[src/rtl/led_pattern_gen.sv]
// led_pattern_gen: turns the divider's slow square wave into a fast-domain
// tick and drives an OFF / ON / BLINK / BREATHE pattern onto the LED pin.
module led_pattern_gen #(
    parameter int pPwmBits    = 8,
    parameter int pStep       = 1,
    parameter int pSyncStages = 2
) (
    input  logic       iwClk,
    input  logic       iwRst,
    input  logic       iwSlowClk,
    input  logic [1:0] iwMode,
    input  logic       iwModeValid,
    output logic       orTick,
    output logic       orLed
);

    if (pStep < 1 || pStep > (2 ** pPwmBits) - 1 || pSyncStages < 2) begin : g_bad_param
        $error("led_pattern_gen: illegal pStep or pSyncStages");
    end

    localparam logic [1:0] cOff     = 2'd0;
    localparam logic [1:0] cOn      = 2'd1;
    localparam logic [1:0] cBlink   = 2'd2;
    localparam logic [1:0] cBreathe = 2'd3;

    localparam logic [pPwmBits:0] cStep = (pPwmBits + 1)'(pStep);
    localparam logic [pPwmBits:0] cMax  = {1'b0, {pPwmBits{1'b1}}};

    logic [pSyncStages-1:0] r_sync;
    logic                   r_hist;
    logic [1:0]             r_mode;
    logic [pPwmBits-1:0]    r_duty;
    logic [pPwmBits-1:0]    r_cnt;
    logic                   r_blink;
    logic                   r_dirDown;

    logic                   w_slowSync;
    logic [1:0]             w_mode;
    logic [pPwmBits-1:0]    w_duty;
    logic                   w_blink;
    logic                   w_dirDown;
    logic [pPwmBits:0]      w_sum;
    logic                   w_led;

    assign w_slowSync = r_sync[pSyncStages-1];

    always_ff @(posedge iwClk or posedge iwRst) begin
        if (iwRst) begin
            r_sync    <= '0;
            r_hist    <= 1'b0;
            orTick    <= 1'b0;
            orLed     <= 1'b0;
            r_mode    <= cOff;
            r_duty    <= '0;
            r_cnt     <= '0;
            r_blink   <= 1'b0;
            r_dirDown <= 1'b0;
        end else begin
            r_sync    <= {r_sync[pSyncStages-2:0], iwSlowClk};
            r_hist    <= w_slowSync;
            orTick    <= w_slowSync & ~r_hist;
            orLed     <= w_led;
            r_mode    <= w_mode;
            r_duty    <= w_duty;
            r_cnt     <= r_cnt + pPwmBits'(1);
            r_blink   <= w_blink;
            r_dirDown <= w_dirDown;
        end
    end

    // A real mode change clears pattern state and masks a coincident tick.
    always_comb begin
        w_mode    = r_mode;
        w_duty    = r_duty;
        w_blink   = r_blink;
        w_dirDown = r_dirDown;
        w_sum     = {1'b0, r_duty} + cStep;
        if (iwModeValid && (iwMode != r_mode)) begin
            w_mode    = iwMode;
            w_duty    = '0;
            w_blink   = 1'b0;
            w_dirDown = 1'b0;
        end else if (orTick) begin
            case (r_mode)
                cBlink: begin
                    w_blink = ~r_blink;
                end
                cBreathe: begin
                    if (!r_dirDown) begin
                        if (w_sum >= cMax) begin
                            w_duty    = cMax[pPwmBits-1:0];
                            w_dirDown = 1'b1;
                        end else begin
                            w_duty = w_sum[pPwmBits-1:0];
                        end
                    end else if ({1'b0, r_duty} <= cStep) begin
                        w_duty    = '0;
                        w_dirDown = 1'b0;
                    end else begin
                        w_duty = r_duty - cStep[pPwmBits-1:0];
                    end
                end
                default: begin
                end
            endcase
        end
    end

    always_comb begin
        w_led = 1'b0;
        unique case (r_mode)
            cOff:     w_led = 1'b0;
            cOn:      w_led = 1'b1;
            cBlink:   w_led = r_blink;
            cBreathe: w_led = (r_cnt < r_duty);
        endcase
    end

endmodule

[config.mk]
export PLATFORM = asap7
export DESIGN_NAME = led_pattern_gen
export DESIGN_NICKNAME = d
export VERILOG_FILES = /design/src/rtl/led_pattern_gen.sv
export SDC_FILE = /design/constraint.sdc
export NUM_CORES = 1
export LEC_CHECK = 0
export BUFFER_PORTS_ARGS = -buffer_cell BUFx2_ASAP7_75t_R
export CAP_MARGIN = 20
export CELL_PAD_IN_SITES_DETAIL_PLACEMENT = 1
export CELL_PAD_IN_SITES_GLOBAL_PLACEMENT = 1
export CORE_AREA = 1 1 8.8 6.7
export CORNER = BC
export DETAILED_ROUTE_END_ITERATION = 10
export DIE_AREA = 0 0 9.8 7.7
export GPL_ROUTABILITY_DRIVEN = 1
export PLACE_DENSITY = 0.81
export SYNTH_ARGS = -nofsm -noshare
export SYNTH_HDL_FRONTEND = slang
export SYNTH_SLANG_ARGS = --single-unit
[constraint.sdc]
# times in ps, capacitances in fF
create_clock -name iwClk -period 450 [get_ports iwClk]
set_input_delay 45 -clock iwClk [delete_from_list [all_inputs] [get_ports iwClk]]
set_output_delay 45 -clock iwClk [all_outputs]
set_load 0.5 [all_outputs]
==> results of run 1 <==
## layout make-up
class	instances	area, sq um	share of cell area
Timing Repair Buffer	7	0.510	0.0206
Clock buffer	4	0.452	0.0183
Tie cell	25	1.09	0.0442
Inverter	18	0.816	0.0330
Sequential cell	25	9.48	0.383
Tap cell	40	1.17	0.0471
Multi-Input combinational cell	98	11.2	0.454
## state kept, by name (all words and copies together) (netlist names)
signal,cells
r_sync,2
r_hist,1
r_mode,2
orLed,1
r_duty,8
r_dirDown,1
r_blink,1
r_cnt,8
orTick,1
## routing by layer
metal | share of wire | wire length [microns] | up-vias
M7 | 0 | 0 | -
M6 | 0 | 0 | 0
M5 | 0.015 | 6 | 0
M4 | 0.073 | 29 | 6
M3 | 0.49 | 195 | 84
M2 | 0.42 | 165 | 859
M1 | - | - | 557
## kinds of logic (layout without fill, tap and decap cells)
group | count (synthesis) | after routing | share of synthesized area
adder cells (fa/ha/maj) | 1 | 1 | 0.00594
AO/OA/AOI/OAI | 41 | 41 | 0.225
other | 1 | 25 | 0.00198
flip-flops | 25 | 25 | 0.429
buffers and inverters | 23 | 29 | 0.0607
XOR/XNOR | 12 | 12 | 0.0871
AND/OR/NAND/NOR | 44 | 44 | 0.190
## Yosys cell counts, types with 3 or more instances
library cell / n / area share
DFFASRHQNx1: 25 / 0.43
INVx1: 16 / 0.032
AO21x1: 11 / 0.044
AND2x2: 10 / 0.040
XOR2x2: 9 / 0.065
NAND2x1: 8 / 0.032
OR3x1: 7 / 0.028
AO221x2: 5 / 0.036
OA211x2: 5 / 0.026
AO32x1: 4 / 0.021
OAI21x1: 4 / 0.021
AND3x1: 3 / 0.012
NOR2x1: 3 / 0.012
OA21x2: 3 / 0.014
OR2x2: 3 / 0.012
OR5x1: 3 / 0.016
XNOR2x2: 3 / 0.022
## metrics by stage
stage,cells,power (uW)
finish,217,134
global route,217,138
CTS,217,134
detailed placement,213,85.2
global placement,213,85.0
floorplan,171,82.0
## critical path: stages, from the launching register on
cell         delay (ps)
DFFASRHQNx1          69
OR4x1                38
OR5x1                37
INVx2                 9
AND2x4               17
AO221x2              17
## where the power goes
group	internal, uW	total (uW)	switching (uW)	leakage [uW]
combinational	10.8	22.2	11.4	0.00962
clock	24.3	50.0	25.8	0.000359
sequential	58.1	61.5	3.40	0.00273
## worst paths after layout
path                       slack, ps  cells after the start       from   endpoint
max in group asynchronous        382                      2      iwRst  r_duty[6]
setup reg to reg                 248                      5  r_duty[3]  r_duty[2]
hold reg to reg                   33                      1  r_sync[1]     r_hist
setup / recovery                 248                      5  r_duty[3]  r_duty[2]
hold / removal                     3                      1  iwSlowClk  r_sync[0]
min in group asynchronous         42                      2      iwRst  r_sync[0]
## layout by cell type (no fill, tap or decap), types with 3 or more instances in the layout
master / count
DFFASRHQNx1: 25
OR5x1: 3
OA21x2: 3
AND2x2: 10
BUFx2: 10
XNOR2x2: 3
OR2x2: 3
OR3x1: 7
OAI21x1: 4
XOR2x2: 9
OA211x2: 5
AND3x1: 3
INVx1: 16
AO221x2: 5
NOR2x1: 3
TIEHIx1: 25
NAND2x1: 8
AO32x1: 4
AO21x1: 11
==> out/results.txt, run 1 <==
first-pass GRT wire length = 668 microns
Yosys cell types = 37
Worst Tran Pin Value = 157 ps
Vias/cell = 6.94
Rows = 20
count of final max-slew check failures = 0
crit path DAT = 225 ps
H-tree depth = 1
Hold Path Class = input pin to register
DP HPWL = 293 microns
Setup CP Type = register to register
buffer depth of the longest clock path = 2
maximum fanout along the worst path = 9
final setup TNS = 0 ps
pin count of the biggest net entering global routing = 26
diode count = 0
CTS sink count = 25
total CTS buffers = 3
fin util = 0.593
final period utilization = 0.448
Area growth, synth to finish = 12.0%
DP Area = 24.3 sq um
Worst slew margin = 0.509
time the worst path needs with I/O delays and setup = 202 ps
post-CTS sizing = 0
register area share after synthesis = 0.429
pre-CTS setup slack = 255 ps
PD cells = 5410 nW/um^2
worst clock skew = 4.27 ps
worst hold slack = 3.12 ps
Synth warnings = 1
final net count = 184
post-route design area = 24.7 sq um
M2 track demand over resource = 0.164
Post-Synthesis Cell Area = 22.1 sq um
1st-iter DRT viols = 25
grt M4 use = 0.0198
Post-CTS Hold Buffers = 0
post-synthesis register bit count = 25
TritonCTS clock tree = built
Post-Route WL = 396 microns
post-route ant nets = 0
Final Hold Violating Endpoints = 0
Initial Util = 0.530
# Post-CTS Setup Buffers = 0
Core Region = 41.7 sq um
Critical Path Sink Type = register
Worst VDD drop = 0.00140 V
endpoints failing setup = 0
Port Buffers = 7
fillcell total = 299
Most used DFF post-synth = DFFASRHQNx1
iteration count of the initial detailed-routing pass = 4
Mapped Cells = 147
vias in the first global route = 1374
share of layout cells above drive strength 1 = 0.328
Avg WL per Cell = 1.82 microns
Async S/R FF share, synth = 1.00
max-cap viol count = 0
DIE WIDTH = 9.80 microns
DIE HEIGHT = 7.70 microns
full die area = 75.5 sq um
# IOs = 8
maximum clock rate = 4.96 GHz
# DRC = 0
CTS clk-pin slew, worst paths = 32 ps
Most Crowded Layer GR = M2
startpoint class of the critical path = register
M3 Track Usage GR = 0.138
GRT Total Usage = 0.0688
status = complete, no violations
gpl congestion = 0.544
via count = 1506
Pleak = 0.0127 uW
Skew-Pair Late Insertion Delay = 37 ps
slack of the critical path = 248 ps
Data required, critical path = 474 ps
RSZ-0062 raised after global routing = false
Avg Inst Size Synth = 0.150 sq um
total gr overflow = 0
clk root buf = BUFx2
Note: power is estimated with default switching activity, not from simulation.
==> run 2: changes to the inputs <==
--- a/config.mk
+++ b/config.mk
@@ -9,12 +9,12 @@
 export CAP_MARGIN = 20
 export CELL_PAD_IN_SITES_DETAIL_PLACEMENT = 1
 export CELL_PAD_IN_SITES_GLOBAL_PLACEMENT = 1
-export CORE_AREA = 1 1 8.8 6.7
+export CORE_AREA = 1 1 9.5 7.2
 export CORNER = BC
 export DETAILED_ROUTE_END_ITERATION = 10
-export DIE_AREA = 0 0 9.8 7.7
+export DIE_AREA = 0 0 10.5 8.2
 export GPL_ROUTABILITY_DRIVEN = 1
-export PLACE_DENSITY = 0.81
+export PLACE_DENSITY = 0.73
 export SYNTH_ARGS = -nofsm -noshare
 export SYNTH_HDL_FRONTEND = slang
 export SYNTH_SLANG_ARGS = --single-unit
==> constraint.sdc (replaced) <==
# times in ps, capacitances in fF
create_clock -name iwClk -period 185 [get_ports iwClk]
set_input_delay 18.5 -clock iwClk [delete_from_list [all_inputs] [get_ports iwClk]]
set_output_delay 18.5 -clock iwClk [all_outputs]
set_load 0.5 [all_outputs]
==> out/results.txt, run 2 (synthesized netlist as in run 1, its figures left out) <==
multi-input gate area in the final layout = 11.2 sq um (+0.13%)
fin util = 0.541 (-0.0529)
Data required, critical path = 213 ps (-260 ps)
Hold Path Class = input pin to async pin
DP HPWL = 350 microns (+19%)
vias in the first global route = 1572 (+14%)
Post-Route WL = 451 microns (+14%)
final setup TNS = 0 ps (unchanged)
# DRC = 0 (unchanged)
maximum clock rate = 5.46 GHz (+10%)
Skew-Pair Late Insertion Delay = 38 ps (about the same)
full die area = 86.1 sq um (+14%)
H-tree depth = 1 (unchanged)
PD cells = 11300 nW/um^2 (+110%)
maximum fanout along the worst path = 6 (-3)
pre-CTS setup slack = -0.398 ps (-255 ps)
# IOs = 8 (unchanged)
total CTS buffers = 3 (unchanged)
diode count = 0 (unchanged)
post-route ant nets = 0 (unchanged)
GRT Total Usage = 0.0677 (-0.00114)
Setup CP Type = register to register
share of layout cells above drive strength 1 = 0.422 (+0.0939)
FF+latch area = 9.48 sq um (unchanged)
iteration count of the initial detailed-routing pass = 3 (-1)
startpoint class of the critical path = register
Top Metal Used = M5
pin count of the biggest net entering global routing = 15 (-42%)
Pleak = 0.0157 uW (+24%)
R2R Path Start = r_duty[1]
Avg WL per Cell = 1.82 microns (-0.35%)
count of final max-slew check failures = 0 (unchanged)
Initial Util = 0.441 (-0.0883)
CTS sink count = 25 (unchanged)
1st-iter DRT viols = 36 (+44%)
Vias/cell = 6.57 (-5.3%)
Rows = 22 (+10%)
final net count = 211 (+15%)
Worst slew margin = 0.786 (+0.277)
placed instance count = 236 (+11%)
R2R Setup Slk = 2 ps (-247 ps)
gpl congestion = 0.542 (-0.31%)
time the worst path needs with I/O delays and setup = 183 ps (-18.3 ps)
DIE HEIGHT = 8.20 microns (+6.5%)
Worst VDD drop = 0.00357 V (+150%)
TritonCTS clock tree = built
RSZ-0062 raised after global routing = true
DIE WIDTH = 10.5 microns (+7.1%)
max-cap viol count = 0 (unchanged)
Final Hold Violating Endpoints = 0 (unchanged)
via count = 1630 (+8.2%)
M3 routed WL = 241 microns (+24%)
Critical Path Sink Type = register
Port Buffers = 7 (unchanged)
first-pass GRT wire length = 735 microns (+10%)
total gr overflow = 0 (unchanged)
CTS clk-pin slew, worst paths = 32 ps (about the same)
M4 wire length = 29 microns (unchanged)
endpoints failing setup = 0 (unchanged)
status = complete, no violations
clk root buf = BUFx2
slack of the critical path = 1.78 ps (-247 ps)
Worst Tran Pin Value = 68.6 ps (-88.6 ps)
WL M2 = 167 microns (+1.2%)
Top Registers = r_cnt x8, r_duty x8
DP Area = 26.1 sq um (+7.6%)
buffer depth of the longest clock path = 2 (unchanged)
final period utilization = 0.990 (+0.542)
Area growth, synth to finish = 22.4%
most frequent cells in the layout = 25 x DFFASRHQNx1, 25 x TIEHIx1, 20 x BUFx3, 17 x BUFx2, 16 x INVx1
Core Region = 50.0 sq um (+20%)
worst clock skew = 4.39 ps (+0.121 ps)
crit path DAT = 212 ps (-14 ps)
Finished Layout Cells = 248 (+14%)
fillcell total = 356 (+19%)
CP startpoint = r_duty[1]
post-route design area = 27.0 sq um (+9.3%)
-- run 2: changes by cell type in the layout (fill, tap and decap cells not counted), sizes merged --
cell / change
BUF: +27
-- run 2: timing repair --
item                                   4_1_cts  5_1_grt
setup buffers                                1        1
endpoints found under the hold margin       14        0
setup endpoints to repair                    6        2
hold buffers                                 6        0
pin swaps                                    2        0
resized for setup                            0        1
-- run 2: area by class of cell --
class / instances / area share
Multi-Input combinational cell: 98 / 0.416
Tap cell: 44 / 0.0474
Clock buffer: 4 / 0.0108
Tie cell: 25 / 0.0404
Sequential cell: 25 / 0.350
Inverter: 18 / 0.0302
Timing Repair Buffer: 34 / 0.105
-- run 2: final timing paths --
check,to,cells after the start
min,r_cnt[5],3
min in group iwClk,r_mode[1],3
max in group asynchronous,r_dirDown,4
max,r_duty[6],5
min reg2reg,r_sync[1],1
max reg2reg,r_duty[6],5
-- run 2: critical path: stages, from the launching register on --
cell         delay, ps
DFFASRHQNx1         59
AND5x1              39
AND4x1              27
AO21x1              13
AO21x1              14
AO221x2             21
-- run 2: layer usage --
layer / vias up / GRT usage
M1: 611 / -
M2: 945 / 0.144
M3: 64 / 0.147
M4: 10 / 0.0136
M5: 0 / 0.0239
M6: 0 / 0
M7: - / 0
-- run 2: power by group --
group          internal [uW]  switching, uW  total, uW
Clock                   29.1           61.8       90.9
Combinational           34.8           32.4       67.2
Sequential               141           6.25        147
Total                    205            100        306
-- run 2: stage by stage --
stage / hold WS, ps / total power, uW
after global placement: 19.7 / 212
final: 2.58 / 306
after floorplan: 8.53 / 199
after global routing: 3.71 / 313
after CTS: 2.09 / 305
after detailed placement: 19.6 / 213
==> run 3: changes to the inputs <==
--- a/config.mk
+++ b/config.mk
@@ -5,14 +5,15 @@
 export SDC_FILE = /design/constraint.sdc
 export NUM_CORES = 1
 export LEC_CHECK = 0
+export ABC_AREA = 1
 export BUFFER_PORTS_ARGS = -buffer_cell BUFx2_ASAP7_75t_R
 export CAP_MARGIN = 20
 export CELL_PAD_IN_SITES_DETAIL_PLACEMENT = 1
 export CELL_PAD_IN_SITES_GLOBAL_PLACEMENT = 1
-export CORE_AREA = 1 1 9.5 7.2
+export CORE_AREA = 1 1 10.2 7.7
 export CORNER = BC
 export DETAILED_ROUTE_END_ITERATION = 10
-export DIE_AREA = 0 0 10.5 8.2
+export DIE_AREA = 0 0 11.2 8.7
 export GPL_ROUTABILITY_DRIVEN = 1
 export PLACE_DENSITY = 0.73
 export SYNTH_ARGS = -nofsm -noshare
==> out/results.txt, run 3 <==
buffer depth of the longest clock path = 2 (unchanged)
Worst slew margin = 0.800 (+0.0143)
Setup CP Type = register to register
status = complete, no violations
Yosys cell types = 29 (-22%)
final period utilization = 0.985 (-0.00565)
post-route design area = 32.3 sq um (+19%)
1st-iter DRT viols = 23 (-36%)
gpl congestion = 0.555 (+2.4%)
FF+latch area = 9.48 sq um (unchanged)
worst hold slack = 5.02 ps (+2.45 ps)
total CTS buffers = 3 (unchanged)
largest cells by area after synthesis = DFFASRHQNx1 37%, NAND2x1 11%, OAI21x1 8.6%
R2R Setup Slk = 3 ps (about the same)
register area share after synthesis = 0.368 (-0.0606)
most frequent cells after synthesis = 32 x NAND2x1, 25 x DFFASRHQNx1, 24 x INVx1, 20 x NOR2x1, 19 x OAI21x1
Core Region = 59.1 sq um (+18%)
Synth warnings = 1 (unchanged)
M4 wire length = 30 microns (+3.4%)
iteration count of the initial detailed-routing pass = 3 (unchanged)
M3 routed WL = 214 microns (-11%)
Post-Route WL = 468 microns (+3.8%)
startpoint class of the critical path = register
DP HPWL = 375 microns (+7.4%)
Initial Util = 0.435 (-0.00652)
via count = 1755 (+7.7%)
# DRC = 0 (unchanged)
GRT Total Usage = 0.0630 (-0.00472)
# IOs = 8 (unchanged)
slack of the critical path = 2.82 ps (+1.05 ps)
count of final max-slew check failures = 0 (unchanged)
first-pass GRT wire length = 790 microns (+7.5%)
multi-input gate area in the final layout = 14.3 sq um (+27%)
Avg WL per Cell = 1.50 microns (-18%)
Post-Synthesis Cell Area = 25.7 sq um (+16%)
PD cells = 9380 nW/um^2 (-17%)
Async S/R FF share, synth = 1.00 (unchanged)
pre-CTS setup slack = -0.621 ps (-0.223 ps)
WL M2 = 217 microns (+30%)
worst setup path end = r_duty[6]
R2R Path Start = r_duty[0]
worst clock skew = 4.18 ps (-0.208 ps)
CTS sink count = 25 (unchanged)
Worst VDD drop = 0.00310 V (-13%)
Rows = 24 (+9.1%)
CP startpoint = r_duty[0]
Top Registers = r_cnt x8, r_duty x8
Port Buffers = 7 (unchanged)
post-synth top area share = 0.368 (-0.0606)
CTS clk-pin slew, worst paths = 34 ps (+2 ps)
pin count of the biggest net entering global routing = 26 (+11)
Most used DFF post-synth = DFFASRHQNx1
Critical Path Sink Type = register
most frequent cells in the layout = 32 x NAND2x1, 32 x BUFx3, 25 x DFFASRHQNx1, 25 x TIEHIx1, 23 x INVx1
top-count cell post-synth = NAND2x1
R2R depth = 9 (+4)
crit path DAT = 207 ps (-5 ps)
H-tree depth = 1 (unchanged)
max-cap viol count = 0 (unchanged)
Avg Inst Size Synth = 0.134 sq um (-11%)
final net count = 271 (+28%)
DIE WIDTH = 11.2 microns (+6.7%)
Vias/cell = 5.63 (-14%)
total gr overflow = 0 (unchanged)
Worst Tran Pin Value = 64.0 ps (-4.59 ps)
Hold Path Class = input pin to async pin
placed instance count = 289 (+22%)
post-route ant nets = 0 (unchanged)
Data required, critical path = 209 ps (-4 ps)
TritonCTS clock tree = built
clk root buf = BUFx2
post-synthesis register bit count = 25 (unchanged)
vias in the first global route = 1659 (+5.5%)
DIE HEIGHT = 8.70 microns (+6.1%)
time the worst path needs with I/O delays and setup = 182 ps (-1.05 ps)
Area growth, synth to finish = 25.6%
Finished Layout Cells = 312 (+26%)
Pleak = 0.0197 uW (+25%)
endpoints failing setup = 0 (unchanged)
Skew-Pair Late Insertion Delay = 38 ps (about the same)
cell taking the most area after synthesis = DFFASRHQNx1
diode count = 0 (unchanged)
RR Endpoint = r_duty[6]
share of layout cells above drive strength 1 = 0.348 (-0.0731)
maximum fanout along the worst path = 4 (-2)
DP Area = 30.3 sq um (+16%)
maximum clock rate = 5.49 GHz (+0.57%)
Mapped Cells = 192 (+31%)
fillcell total = 458 (+29%)
RSZ-0062 raised after global routing = true
full die area = 97.4 sq um (+13%)
Final Hold Violating Endpoints = 0 (unchanged)
run 3: power by group:
group          switching [uW]  internal, uW  leakage [uW]
combinational            37.2          30.0        0.0168
sequential               3.84           139       0.00272
clock                    66.5          26.2      0.000196
run 3: worst min path at each step:
stage	start	to	slack, ps	cells past startpoint
2_1_floorplan	iwSlowClk	r_sync[0]	9	0
6_report	iwRst	r_sync[1]	5	4
5_1_grt	iwModeValid	r_mode[0]	5	3
4_1_cts	iwModeValid	r_mode[0]	6	3
3_3_place_gp	iwSlowClk	r_sync[0]	20	1
3_5_place_dp	iwSlowClk	r_sync[0]	20	1
run 3: cell type report:
| type | count | share of cell area |
|---|---|---|
| Tap cell | 48 | 0.0433 |
| Clock inverter | 1 | 0.00271 |
| Tie cell | 25 | 0.0339 |
| Multi-Input combinational cell | 131 | 0.444 |
| Timing Repair Buffer | 50 | 0.134 |
| Clock buffer | 3 | 0.00677 |
| Inverter | 29 | 0.0420 |
| Sequential cell | 25 | 0.293 |
run 3: stage by stage:
step | TNS, ps | utilization | power (uW)
2_1_floorplan | 0 | - | 193
3_3_place_gp | 0 | 0.512 | 209
3_5_place_dp | -0.821 | 0.512 | 209
4_1_cts | 0 | 0.534 | 304
5_1_grt | -8.41 | 0.546 | 313
6_report | 0 | 0.546 | 303
run 3: critical path, stage by stage (launching register included):
cell         delay (ps)
DFFASRHQNx1          64
NOR2x2               17
BUFx3                17
NAND3x1               9
BUFx3                17
NAND2x1               8
NAND2x1               9
OAI21x1               8
OAI21x1               9
NAND2x1               9
run 3: cell families (layout without fill, tap and decap cells):
group	count (synthesis)	in the layout	share of synthesized area
buf+inv	35	83	0.0748
simple gates	72	72	0.269
xor+xnor	14	14	0.0873
compound gates	44	44	0.193
fa+ha+maj	1	1	0.00510
other cells	1	25	0.00170
flops	25	25	0.368
run 3: timing repair:
action                                  CTS  global route
pin swaps                                 4             6
hold buffers                              8             0
setup buffers                             4             7
gates cloned                              0             0
endpoints found under the setup margin    6             7
hold endpoints to repair                 28             0
gates resized for setup                   0             2
run 3: per-layer routing:
metal / GRT usage / vias to the layer above / share of wire
M7: 0 / - / 0
M6: 0 / 0 / 0
M5: 0.00994 / 0 / 0.013
M4: 0.0163 / 6 / 0.064
M3: 0.112 / 57 / 0.46
M2: 0.169 / 977 / 0.46
M1: - / 715 / -
